File: src/rtl/cla_seq_adder_ctrl.sv
// cla_seq_adder_ctrl
// Sequential WIDTH-bit adder/subtractor that reuses one 4-bit carry-lookahead
// slice. It processes one nibble per cycle, least significant nibble first, and
// passes the carry between nibbles through a carry register.
//
// Ports:
//   clk        rising-edge clock
//   rst_n      synchronous reset, active-low
//   in_valid   operand request
//   in_ready   block can accept operands
//   a, b       operands (unsigned or two's complement)
//   cin        carry-in, ignored when sub=1
//   sub        1 = a - b
//   out_valid  result available
//   out_ready  consumer takes the result
//   sum        result, modulo 2^WIDTH
//   cout       carry out of the MSB slice (for subtract, 1 = no borrow)
//   ovf        signed overflow
//   busy       high while nibbles are being processed

// 4-bit carry-lookahead slice: s[3:0] is the sum nibble, s[4] is the carry out.
module cla_4bit (
  input  logic [3:0] a,
  input  logic [3:0] b,
  input  logic       cin,
  output logic [4:0] s
);
  logic [3:0] g;
  logic [3:0] p;
  logic [4:0] c;

  always_comb begin
    g    = a & b;
    p    = a ^ b;
    c[0] = cin;
    c[1] = g[0] | (p[0] & cin);
    c[2] = g[1] | (p[1] & g[0]) | (p[1] & p[0] & cin);
    c[3] = g[2] | (p[2] & g[1]) | (p[2] & p[1] & g[0]) | (p[2] & p[1] & p[0] & cin);
    c[4] = g[3] | (p[3] & g[2]) | (p[3] & p[2] & g[1]) | (p[3] & p[2] & p[1] & g[0])
         | (p[3] & p[2] & p[1] & p[0] & cin);
    s    = {c[4], p ^ c[3:0]};
  end
endmodule

module cla_seq_adder_ctrl #(
  parameter int WIDTH = 16
) (
  input  logic             clk,
  input  logic             rst_n,
  input  logic             in_valid,
  output logic             in_ready,
  input  logic [WIDTH-1:0] a,
  input  logic [WIDTH-1:0] b,
  input  logic             cin,
  input  logic             sub,
  output logic             out_valid,
  input  logic             out_ready,
  output logic [WIDTH-1:0] sum,
  output logic             cout,
  output logic             ovf,
  output logic             busy
);
  localparam int NSLICE = WIDTH / 4;
  // Keep the slice index at least one bit wide so WIDTH=4 still elaborates.
  localparam int KW = (NSLICE > 1) ? $clog2(NSLICE) : 1;

  typedef enum logic [1:0] {
    IDLE,
    RUN,
    DONE
  } state_t;

  state_t           state;
  state_t           state_nx;
  logic [WIDTH-1:0] a_r;
  logic [WIDTH-1:0] b_r;
  logic [WIDTH-1:0] sum_r;
  logic             carry;
  logic             cout_r;
  logic             ovf_r;
  logic [KW-1:0]    k;
  logic [3:0]       slice_a;
  logic [3:0]       slice_b;
  logic [4:0]       slice_s;
  logic             last;
  logic             accept;

  // Select the nibble pair addressed by k with constant part-selects.
  always_comb begin
    slice_a = '0;
    slice_b = '0;
    for (int i = 0; i < NSLICE; i++) begin
      if (k == KW'(i)) begin
        slice_a = a_r[4*i +: 4];
        slice_b = b_r[4*i +: 4];
      end
    end
  end

  cla_4bit u_slice (
    .a   (slice_a),
    .b   (slice_b),
    .cin (carry),
    .s   (slice_s)
  );

  assign last = (k == KW'(NSLICE - 1));

  always_ff @(posedge clk) begin
    if (!rst_n) begin
      state <= IDLE;
    end else begin
      state <= state_nx;
    end
  end

  // In DONE, a consuming edge may also accept the next operands.
  always_comb begin
    state_nx  = state;
    in_ready  = 1'b0;
    out_valid = 1'b0;
    busy      = 1'b0;
    case (state)
      IDLE: begin
        in_ready = 1'b1;
        if (in_valid) state_nx = RUN;
      end
      RUN: begin
        busy = 1'b1;
        if (last) state_nx = DONE;
      end
      DONE: begin
        out_valid = 1'b1;
        in_ready  = out_ready;
        if (out_ready) state_nx = in_valid ? RUN : IDLE;
      end
      default: state_nx = IDLE;
    endcase
  end

  assign accept = in_valid & in_ready;

  // Subtraction is a + ~b + 1, so b is inverted and the carry preset on accept.
  // Upper sum nibbles are not cleared on accept; they keep the previous result
  // until RUN overwrites them.
  always_ff @(posedge clk) begin
    if (!rst_n) begin
      a_r    <= '0;
      b_r    <= '0;
      sum_r  <= '0;
      carry  <= 1'b0;
      cout_r <= 1'b0;
      ovf_r  <= 1'b0;
      k      <= '0;
    end else if (accept) begin
      a_r   <= a;
      b_r   <= sub ? ~b : b;
      carry <= sub ? 1'b1 : cin;
      k     <= '0;
    end else if (state == RUN) begin
      for (int i = 0; i < NSLICE; i++) begin
        if (k == KW'(i)) sum_r[4*i +: 4] <= slice_s[3:0];
      end
      carry <= slice_s[4];
      k     <= k + KW'(1);
      if (last) begin
        cout_r <= slice_s[4];
        ovf_r  <= (a_r[WIDTH-1] == b_r[WIDTH-1]) & (slice_s[3] != a_r[WIDTH-1]);
      end
    end
  end

  assign sum  = sum_r;
  assign cout = cout_r;
  assign ovf  = ovf_r;
endmodule

File: config.mk
export PLATFORM = ihp-sg13g2
export DESIGN_NAME = cla_seq_adder_ctrl
export DESIGN_NICKNAME = d
export VERILOG_FILES = /design/src/rtl/cla_seq_adder_ctrl.sv
export SDC_FILE = /design/constraint.sdc
export NUM_CORES = 1
export LEC_CHECK = 0
export ABC_CLOCK_PERIOD_IN_PS = 1650
export BUFFER_PORTS_ARGS = -buffer_cell sg13g2_buf_2
export CAP_MARGIN = 40
export CELL_PAD_IN_SITES_DETAIL_PLACEMENT = 0
export CELL_PAD_IN_SITES_GLOBAL_PLACEMENT = 1
export CORE_MARGIN = 20
export CORE_UTILIZATION = 41
export DETAILED_ROUTE_END_ITERATION = 7
export PLACE_DENSITY = 0.86
export SYNTH_ARGS = -nofsm -noshare
export SYNTH_HDL_FRONTEND = slang
export SYNTH_SLANG_ARGS = --single-unit
export TNS_END_PERCENT = 100
File: constraint.sdc
create_clock -name clk -period 1.65 [get_ports clk]
set_clock_uncertainty 0.2 [all_clocks]
set_input_delay 0.0825 -clock clk [delete_from_list [all_inputs] [get_ports clk]]
set_output_delay 0.0825 -clock clk [all_outputs]
set_load 0.01 [all_outputs]
==> results of run 1 <==
-- kinds of logic after synthesis --
family	share of synthesized area, %
simple gates	18.03
flops	50.32
compound gates	9.556
buf+inv	4.270
mux	11.45
xor+xnor	6.235
other cells	0.1355
-- how the worst min path moves through the flow --
stage | startpoint | endpoint | slack, ns
3_3_place_gp | sum[5] | sum[5] | 0.09
2_1_floorplan | rst_n | sum[11] | 0.02
4_1_cts | cin | carry | 0.05
5_1_grt | cin | carry | 0.07
6_report | cin | carry | 0.05
3_5_place_dp | sum[5] | sum[5] | 0.09
-- per-layer routing --
| metal | global-route usage, % | vias to the layer above | part of all wire [%] |
|---|---|---|---|
| Metal4 | 0.01929 | 0 | 1.6 |
| Metal5 | 0 | - | 0 |
| Metal1 | - | 1407 | - |
| Metal2 | 16.01 | 1068 | 57 |
| Metal3 | 8.811 | 29 | 41 |
-- state kept, by name, indices dropped and copies added (netlist names) --
signal and count:
a_r 16, b_r 16, sum 16, k 2, state 2, carry 1
cout 1, ovf 1
-- cells in the mapped netlist --
library cell,instances,area share [%]
dfrbpq_1,55,50
nor2_1,46,6.2
a21oi_1,41,6.9
xnor2_1,23,6.2
and2_1,19,3.2
mux2_1,17,5.8
nand2_1,17,2.3
buf_1,14,1.9
inv_1,9,0.91
nand3_1,9,1.5
mux4_1,8,5.7
nand2b_1,5,0.85
nor2b_1,5,0.85
nor3_1,5,0.85
o21ai_1,5,0.85
a21o_1,4,0.95
a221oi_1,3,0.81
nor4_1,3,0.61
or2_1,3,0.51
and4_1,2,0.54
buf_2,2,0.34
and3_1,1,0.24
buf_16,1,0.85
buf_4,1,0.27
nor3_2,1,0.30
tiehi,1,0.14
-- power by group through the flow --
stage | Combinational (mW) | Sequential [mW] | Clock, mW
final | 0.413 | 1.90 | 0.527
after global routing | 0.453 | 1.90 | 0.592
after CTS | 0.404 | 1.90 | 0.547
after detailed placement | 0.346 | 1.93 | 0
after global placement | 0.339 | 1.93 | 0
after floorplan | 0.241 | 1.92 | 0
-- area by class of cell --
cell class	count	share of cell area (%)
Sequential cell	55	36.93
Multi-Input combinational cell	217	33.92
Clock buffer	15	2.386
Inverter	9	0.6710
Timing Repair Buffer	146	20.55
Tie cell	55	5.467
Clock inverter	1	0.07455
-- tightest hold or removal path: stages --
cell     delay [ns]
buf_2          0.05
or2_1          0.08
mux2_1         0.11
o21ai_1        0.06
a21oi_1        0.04
-- repair_timing --
| action | in CTS | in global routing |
|---|---|---|
| pin swaps | 11 | 13 |
| cloned | 0 | 0 |
| setup endpoints to repair | 15 | 19 |
| hold buffers | 34 | 0 |
| resized for setup | 10 | 2 |
| hold endpoints to repair | 33 | 0 |
| setup buffers | 2 | 2 |
==> key figures, run 1 <==
Yosys
  – Gate Count Post-Synth: 300
  – Unique cell type count in the Yosys netlist: 26
  – FF+latch count, synth: 55
  – Synth Warn #: 1
  – Netlist Area Pre-Place: 5354 µm²
  – Post-Syn Area per Cell: 17.85 µm²
  – Post-synthesis sequential area ratio: 50.32%

Setup path
  – Largest delay share family, worst path: buffers and inverters
  – R2r startpoint: k[0]
  – Crit path from: k[0]
  – Critical Path End Type: flip-flop
  – Critical Path Most Common Cell: buf_2
  – Worst path slowest cell: mux4_1
  – Critical path type: reg2reg
  – WP data required: 1.57 ns
  – RR Endpoint: ovf
  – Reg2Reg Depth: 7
  – R2R setup slack: -0.06 ns
  – Critical path destination: ovf
  – Crit-path max cell delay: 0.28 ns
  – CP Launch Type: flip-flop
  – Crit path depth: 7
  – Maximum fanout along the worst path: 7
  – Worst path bufs/invs: 2
  – Worst Path Arrival: 1.64 ns
  – Crit-path cells: mux4_1 -> xnor2_1 -> buf_2 -> a221oi_1 -> buf_2 -> and4_1 -> nor3_2

Pwr
  – Tot Pwr: 2.842 mW
  – Int Power: 2.344 mW
  – Peak supply drop: 7048 µV
  – Combinational share of power: 14.5%
  – PD cells: 389.3 nW/µm²
  – LEAKAGE: 361.1 nW
  – Register share of total power: 66.9%
  – NetSw: 498.1 µW
  – Sw Share: 17.52%
  – Clk pwr share: 18.6%

Drt
  – WL/cell: 20.71 µm
  – Metal3 WL post-DR: 4.265 mm
  – ANT nets after route: 0
  – Via count: 2,504
  – Iteration-0 DRC count of the detailed router: 106
  – Final wirelength: 10.31 mm
  – Metal4 WL post-DR: 168 µm
  – WL Metal2: 5.878 mm
  – DRC Markers: 0
  – First-pass detailed-route iteration total: 4
  – Vias per cell: 5.028

Finish
  – Antenna cell count: 0
  – Fill count: 674
  – Non-filler cells, final: 498
  – Share of layout cells above drive strength 1: 17.87%
  – Multi-input gate area: 2477 µm²
  – Commonest non-fill, non-tap cell in the layout: buf_2
  – Register area: 2696 µm²
  – Fin util: 58.55%
  – Design Area, Final: 7301 µm²
  – Post-layout nets: 531
  – Synth-to-layout area growth: 36.36%
  – Most frequent cells in the layout: 69 x buf_2, 55 x tiehi, 54 x dfrbpq_1

Timing
  – Max-fanout violation count: 0
  – Worst-Margin Slew: 0.2905 ns
  – Fmax: 0.5833 GHz
  – Fin crit period: 1.714 ns
  – RSZ-0062 raised after global routing: yes
  – Relative slew slack: 88.41%
  – Final Hold Viols: 0
  – Endpoints failing setup: 5
  – Hold WS: 0.05099 ns
  – Fin crit share: 103.9%
  – PnR worst setup slack: -0.06440 ns
  – Setup TNS: -0.1964 ns
  – Slew Limit Fails: 0

Clock tree
  – Clk sinks: 55
  – H-tree levels: 3
  – Worst-path clk slew: 0.05 ns
  – CTS buffer count: 9
  – Later-pin clock latency in the skew report: 0.24 ns
  – Clk Tree Root Cell: buf_4
  – Clk buf depth: 2
  – CTS tree: built

Die
  – Initial Util: 42.94%
  – Core area: 12,470 µm²
  – Row count: 29
  – Die X: 154.3 µm
  – Well Taps: 0
  – Die area: 23,800 µm²
  – Die Y: 154.3 µm
  – I/O pins: 59

Global routing
  – GRT Util Overall: 5.988%
  – Vias in the first global route: 2,577
  – Largest net degree at the start of global routing: 9
  – Initial antenna violation count: 0
  – First-pass GRT wire length: 16.16 mm
  – Total gr overflow: 0

Status
  – Status: finished with violations
  – Failing checks: setup timing

Run
  – Maxcap violations: 0

Placement
  – Final HPWL DP: 7.884 mm
  – Placed cell area: 6476 µm²
  – Final weighted congestion in routability-driven placement: 0.5051
  – Placement Setup Slack: -0.07321 ns
  – Port bufs: 58
  – Placed Instances: 444

Worst hold path
  – Worst hold path type: in2reg
  – Hold depth: 5
(Power assumes the default switching activity.)
==> inputs of run 2 (changes only) <==
--- a/config.mk
+++ b/config.mk
@@ -5,15 +5,15 @@
 export SDC_FILE = /design/constraint.sdc
 export NUM_CORES = 1
 export LEC_CHECK = 0
-export ABC_CLOCK_PERIOD_IN_PS = 1650
+export ABC_CLOCK_PERIOD_IN_PS = 1800
 export BUFFER_PORTS_ARGS = -buffer_cell sg13g2_buf_2
 export CAP_MARGIN = 40
 export CELL_PAD_IN_SITES_DETAIL_PLACEMENT = 0
 export CELL_PAD_IN_SITES_GLOBAL_PLACEMENT = 1
 export CORE_MARGIN = 20
-export CORE_UTILIZATION = 41
+export CORE_UTILIZATION = 45
 export DETAILED_ROUTE_END_ITERATION = 7
-export PLACE_DENSITY = 0.86
+export PLACE_DENSITY = 0.89
 export SYNTH_ARGS = -nofsm -noshare
 export SYNTH_HDL_FRONTEND = slang
 export SYNTH_SLANG_ARGS = --single-unit
==> constraint.sdc (replaced) <==
create_clock -name clk -period 1.8 [get_ports clk]
set_clock_uncertainty 0.2 [all_clocks]
set_input_delay 0.09 -clock clk [delete_from_list [all_inputs] [get_ports clk]]
set_output_delay 0.09 -clock clk [all_outputs]
set_load 0.01 [all_outputs]
==> run 2 against run 1 <==
Compared with the run above:
- global-route usage is 0.29 points higher
- via count shrank 3.4%
- first-iteration DRC count decreased by 17%
- combinational power fell by 12%
- highest routed layer unchanged
- the run now ends clean
- maximum frequency down 0.91%
==> key figures, run 2 (synthesis results as in run 1) <==
Status
  – Status: completed

Pwr
  – PD cells: 358.4 nW/µm² (-7.9%)
  – LEAKAGE: 317.9 nW (-12%)
  – Clk pwr share: 17.0% (-1.6 points)
  – Sw Share: 17.12% (-0.41 points)
  – NetSw: 434.3 µW (-13%)
  – Combinational share of power: 14.3% (-0.2 points)
  – Peak supply drop: 4519 µV (-36%)
  – Register share of total power: 68.7% (+1.8 points)
  – Int Power: 2.103 mW (-10%)

Die
  – Initial Util: 46.63% (+3.7 points)
  – I/O pins: 59 (unchanged)
  – Well Taps: 0 (unchanged)
  – Die area: 22,220 µm² (-6.6%)
  – Die Y: 149.1 µm (-3.4%)
  – Row count: 28 (-3.4%)
  – Core area: 11,480 µm² (-7.9%)
  – Die X: 149.1 µm (-3.4%)

Timing
  – Fmax: 0.5780 GHz (-0.91%)
  – RSZ-0062 raised after global routing: no
  – Slew Limit Fails: 0 (unchanged)
  – Endpoints failing setup: 0 (-5)
  – PnR worst setup slack: 0.06990 ns (+0.1343 ns)
  – Max-fanout violation count: 0 (unchanged)
  – Setup TNS: 0 ns (+0.1964 ns)
  – Fin crit period: 1.730 ns (+0.01570 ns)
  – Relative slew slack: 86.21% (-2.2 points)
  – Worst-Margin Slew: 0.3458 ns (+0.05523 ns)
  – Final Hold Viols: 0 (unchanged)
  – Fin crit share: 96.12% (-7.8 points)

Worst hold path
  – Worst hold path startpoint: cin
  – Hold depth: 5 (unchanged)
  – Worst Hold End: carry
  – Worst hold path type: in2reg

Clock tree
  – Clk buf depth: 2 (unchanged)
  – Clk sinks: 55 (unchanged)
  – Clk Tree Root Cell: buf_4
  – Worst-path clk slew: 0.05 ns (about the same)
  – CTS tree: built
  – Later-pin clock latency in the skew report: 0.23 ns (about the same)
  – CTS buffer count: 9 (unchanged)
  – H-tree levels: 3 (unchanged)

Drt
  – WL/cell: 21.32 µm (+3.0%)
  – Iteration-0 DRC count of the detailed router: 88 (-17%)
  – Final wirelength: 10.04 mm (-2.6%)
  – ANT nets after route: 0 (unchanged)
  – DRC Markers: 0 (unchanged)
  – Via count: 2,420 (-3.4%)
  – Vias per cell: 5.138 (+2.2%)
  – First-pass detailed-route iteration total: 4 (unchanged)

Global routing
  – Initial antenna violation count: 0 (unchanged)
  – Vias in the first global route: 2,574 (-0.12%)
  – Total gr overflow: 0 (unchanged)
  – First-pass GRT wire length: 15.82 mm (-2.1%)
  – GRT Util Overall: 6.283% (+0.29 points)
  – Largest net degree at the start of global routing: 9 (unchanged)

Finish
  – Commonest non-fill, non-tap cell in the layout: buf_2
  – Post-layout nets: 510 (-4.0%)
  – Most frequent cells in the layout: 62 x buf_2, 55 x tiehi, 54 x dfrbpq_1
  – Fin util: 61.65% (+3.1 points)
  – Synth-to-layout area growth: 32.19%
  – Antenna cell count: 0 (unchanged)
  – Share of layout cells above drive strength 1: 16.14% (-1.7 points)

Setup path
  – RR Endpoint: ovf
  – CP Launch Type: flip-flop
  – Critical Path End Type: flip-flop
  – Reg2Reg Depth: 9 (+2)
  – Maximum fanout along the worst path: 7 (unchanged)
  – R2r startpoint: k[0]
  – Worst Path Arrival: 1.65 ns (about the same)
  – Critical path type: reg2reg
  – WP data required: 1.72 ns (+0.15 ns)
  – R2R setup slack: 0.07 ns (+0.13 ns)

Placement
  – Placement Setup Slack: 0.01278 ns (+0.08599 ns)
  – Final HPWL DP: 7.747 mm (-1.7%)
  – Final weighted congestion in routability-driven placement: 0.5152 (+2.0%)
  – Port bufs: 58 (unchanged)

Run
  – Maxcap violations: 0 (unchanged)
run 2: cell types whose count changed in the layout (fill, tap and decap cells not counted), moves of 2 or more:
| cell | change |
|---|---|
| a21oi_1 | +3 |
| a21oi_2 | -3 |
| buf_1 | -23 |
| buf_2 | -7 |
| dlygate4sd3_1 | +2 |
| nor2_1 | +2 |
| nor2_2 | -2 |
| nor4_1 | +2 |
| nor4_2 | -2 |
run 2: power by group through the flow:
stage	registers, mW	logic, mW	clock network, mW
3_5_place_dp	1.77	0.304	0
6_report	1.74	0.362	0.432
5_1_grt	1.74	0.396	0.486
4_1_cts	1.74	0.354	0.450
2_1_floorplan	1.76	0.220	0
3_3_place_gp	1.77	0.297	0
run 2: stage by stage:
step	power, mW	instance area, µm²	instances	hold WS, ns
after CTS	2.548	7063	470	0.06687
after floorplan	1.979	5746	354	0.03234
after global placement	2.064	6329	423	0.08652
after detailed placement	2.071	6329	423	0.09171
final	2.537	7078	471	0.08058
after global routing	2.626	7078	471	0.08898
run 2: layer usage:
layer	vias up	GRT usage (%)	wire, µm
Metal1	1354	-	-
Metal2	1025	16.42	5554
Metal5	-	0	0
Metal3	41	9.553	4288
Metal4	0	0	202
run 2: how the worst max path moves through the flow:
stage          startpoint     end  slack, ns  depth (start not counted)
2_1_floorplan        k[0]     ovf       0.07                          8
3_3_place_gp         k[0]     ovf       0.08                          8
3_5_place_dp         k[0]  sum[3]       0.01                          8
4_1_cts              k[0]  sum[3]       0.04                          8
5_1_grt              k[0]     ovf     0.0007                          9
6_report             k[0]     ovf       0.07                          9
run 2: critical path, cell delays in order, from the launching register on:
cell      delay (ns)
dfrbpq_1        0.20
buf_8           0.10
mux4_1          0.28
o21ai_1         0.11
buf_2           0.12
a21o_1          0.15
a221oi_1        0.09
buf_2           0.13
a221oi_1        0.16
nor3_2          0.07
run 2: final cells by class:
type | instances | area [µm²]
clock buffer | 9 | 130.6
clock inverter | 1 | 5.443
fill | 584 | 4404
inverter | 9 | 48.99
multi-input combinational | 217 | 2428
sequential | 55 | 2696
tie | 55 | 399.2
timing repair buffer | 125 | 1370
run 2: repair_timing:
action | 4_1_cts | 5_1_grt
pin swaps | 1 | 6
hold buffers | 36 | 0
hold endpoints to repair | 37 | 0
setup endpoints to repair | 2 | 6
resized for setup | 1 | 3
setup buffers | 1 | 1
==> inputs of run 3 (changes only) <==
--- a/config.mk
+++ b/config.mk
@@ -14,6 +14,7 @@
 export CORE_UTILIZATION = 45
 export DETAILED_ROUTE_END_ITERATION = 7
 export PLACE_DENSITY = 0.89
+export SETUP_SLACK_MARGIN = 0.15
 export SYNTH_ARGS = -nofsm -noshare
 export SYNTH_HDL_FRONTEND = slang
 export SYNTH_SLANG_ARGS = --single-unit
==> run 3 against run 2 <==
Compared with the run above:
- combinational power about the same
- flip-flop and latch count unchanged
- routed wire length up 1.6%
- clock power up 13%
- via count up 1.5%
- sequential share of layout area down 0.54 points
- setup slack better by 0.054 ns
- non-clock buffer count up 7
- register-to-register slack better by 0.05 ns
==> key figures, run 3 (synthesis results as in run 1) <==
Setup path
  – Crit-path cells: mux4_1 -> xnor2_1 -> and4_1 -> a221oi_1 -> buf_2 -> a221oi_1 -> nor3_2
  – Worst path slowest cell: mux4_1
  – Worst Path Arrival: 1.60 ns (-0.05 ns)
  – Critical path type: reg2reg
  – Crit-path max cell delay: 0.28 ns (about the same)
  – Critical Path End Type: flip-flop
  – CP Launch Type: flip-flop
  – Maximum fanout along the worst path: 7 (unchanged)
  – Critical Path Most Common Cell: a221oi_1
  – WP data required: 1.72 ns (about the same)

Finish
  – Commonest non-fill, non-tap cell in the layout: buf_2
  – Most frequent cells in the layout: 66 x buf_2, 55 x tiehi, 53 x dfrbpq_1
  – Fill count: 605 (+3.6%)
  – Fin util: 62.58% (+0.93 points)
  – Synth-to-layout area growth: 34.19%
  – Share of layout cells above drive strength 1: 17.56% (+1.4 points)
  – Antenna cell count: 0 (unchanged)
  – Post-layout nets: 517 (+1.4%)

Timing
  – Final Hold Viols: 0 (unchanged)
  – Max-fanout violation count: 0 (unchanged)
  – Fmax: 0.5965 GHz (+3.2%)
  – Worst-Margin Slew: 0.3058 ns (-0.04000 ns)
  – Setup TNS: 0 ns (unchanged)
  – Slew Limit Fails: 0 (unchanged)
  – Endpoints failing setup: 0 (unchanged)
  – RSZ-0062 raised after global routing: yes
  – Fin crit period: 1.677 ns (-0.05356 ns)
  – Relative slew slack: 87.81% (+1.6 points)
  – PnR worst setup slack: 0.1235 ns (+0.05357 ns)
  – Hold WS: 0.1019 ns (+0.02135 ns)
  – Fin crit share: 93.14% (-3.0 points)

Placement
  – Placement Setup Slack: 0.03244 ns (+0.01966 ns)
  – Final weighted congestion in routability-driven placement: 0.5065 (-1.7%)
  – Port bufs: 58 (unchanged)
  – Final HPWL DP: 7.745 mm (about the same)

Drt
  – WL/cell: 21.09 µm (-1.1%)
  – First-pass detailed-route iteration total: 4 (unchanged)
  – Vias per cell: 5.076 (-1.2%)
  – Iteration-0 DRC count of the detailed router: 85 (-3.4%)
  – DRC Markers: 0 (unchanged)
  – Final wirelength: 10.21 mm (+1.6%)
  – ANT nets after route: 0 (unchanged)
  – Via count: 2,457 (+1.5%)

Die
  – Die area: 22,220 µm² (unchanged)
  – Initial Util: 46.63% (unchanged)
  – Die X: 149.1 µm (unchanged)
  – Die Y: 149.1 µm (unchanged)
  – I/O pins: 59 (unchanged)
  – Row count: 28 (unchanged)
  – Core area: 11,480 µm² (unchanged)
  – Well Taps: 0 (unchanged)

Global routing
  – Vias in the first global route: 2,586 (+0.47%)
  – Largest net degree at the start of global routing: 9 (unchanged)
  – Total gr overflow: 0 (unchanged)
  – Initial antenna violation count: 0 (unchanged)
  – First-pass GRT wire length: 15.96 mm (+0.87%)
  – GRT Util Overall: 6.379% (+0.096 points)

Clock tree
  – Clk buf depth: 2 (unchanged)
  – Later-pin clock latency in the skew report: 0.24 ns (about the same)
  – Clk Tree Root Cell: buf_4
  – CTS tree: built
  – H-tree levels: 3 (unchanged)
  – Clk sinks: 55 (unchanged)
  – Worst-path clk slew: 0.05 ns (about the same)
  – CTS buffer count: 9 (unchanged)

Pwr
  – Tot Pwr: 2.598 mW (+2.4%)
  – LEAKAGE: 308.1 nW (-3.1%)
  – Peak supply drop: 3452 µV (-24%)
  – PD cells: 361.6 nW/µm² (+0.89%)

Run
  – Maxcap violations: 0 (unchanged)

Status
  – Status: completed

Worst hold path
  – Worst hold path type: reg2reg
==> run 3: changes by cell type in the layout (fill, tap and decap cells not counted), moves of 3 or more <==
| cell | change |
|---|---|
| a21oi_1 | -3 |
| buf_1 | +13 |
| a21oi_2 | +3 |
| buf_2 | +4 |
==> run 3: through the flow <==
stage          cell area, µm²  std cells
2_1_floorplan            5752        354
3_3_place_gp             6310        423
3_5_place_dp             6310        423
4_1_cts                  7120        481
5_1_grt                  7185        484
6_report                 7185        484
==> run 3: power breakdown <==
part / internal, mW / switching (mW)
logic: 0.198 / 0.167
clock network: 0.223 / 0.263
registers: 1.72 / 0.0271
total: 2.14 / 0.457
==> run 3: layout make-up <==
class | count | area (µm²) | share of cell area, %
Sequential cell | 55 | 2698 | 37.55
Multi-Input combinational cell | 217 | 2473 | 34.42
Timing Repair Buffer | 132 | 1386 | 19.29
Tie cell | 55 | 399.2 | 5.556
Clock buffer | 15 | 174.2 | 2.424
Inverter | 9 | 48.99 | 0.6818
Clock inverter | 1 | 5.443 | 0.07576
==> run 3: critical path, delay by kind of cell (launching register included) <==
family	cells	cell delay [ns]
simple gates	2	0.25
buf+inv	1	0.12
mux	1	0.28
flops	1	0.27
compound gates	2	0.21
xor+xnor	1	0.22
==> run 3: routing by layer <==
metal   GRT usage [%]  up-vias  routed length [µm]
Metal4        0.08451        0                 266
Metal3          9.697       41                4286
Metal1              -     1379                   -
Metal5              0        -                   0
Metal2          16.59     1037                5655
==> run 3: final timing paths <==
path / from / end / slack, ns / cells past startpoint
setup / recovery: k[0] / ovf / 0.12 / 7
hold / removal: sum[5] / sum[5] / 0.10 / 2
setup reg to reg: k[0] / ovf / 0.12 / 7
hold reg to reg: sum[5] / sum[5] / 0.10 / 2
==> run 3: timing repair <==
| item | 4_1_cts | 5_1_grt |
|---|---|---|
| pin swaps | 2 | 12 |
| endpoints found under the hold margin | 41 | 0 |
| setup buffers | 8 | 3 |
| resized for setup | 6 | 6 |
| setup endpoints to repair | 11 | 13 |
| hold buffers | 34 | 0 |
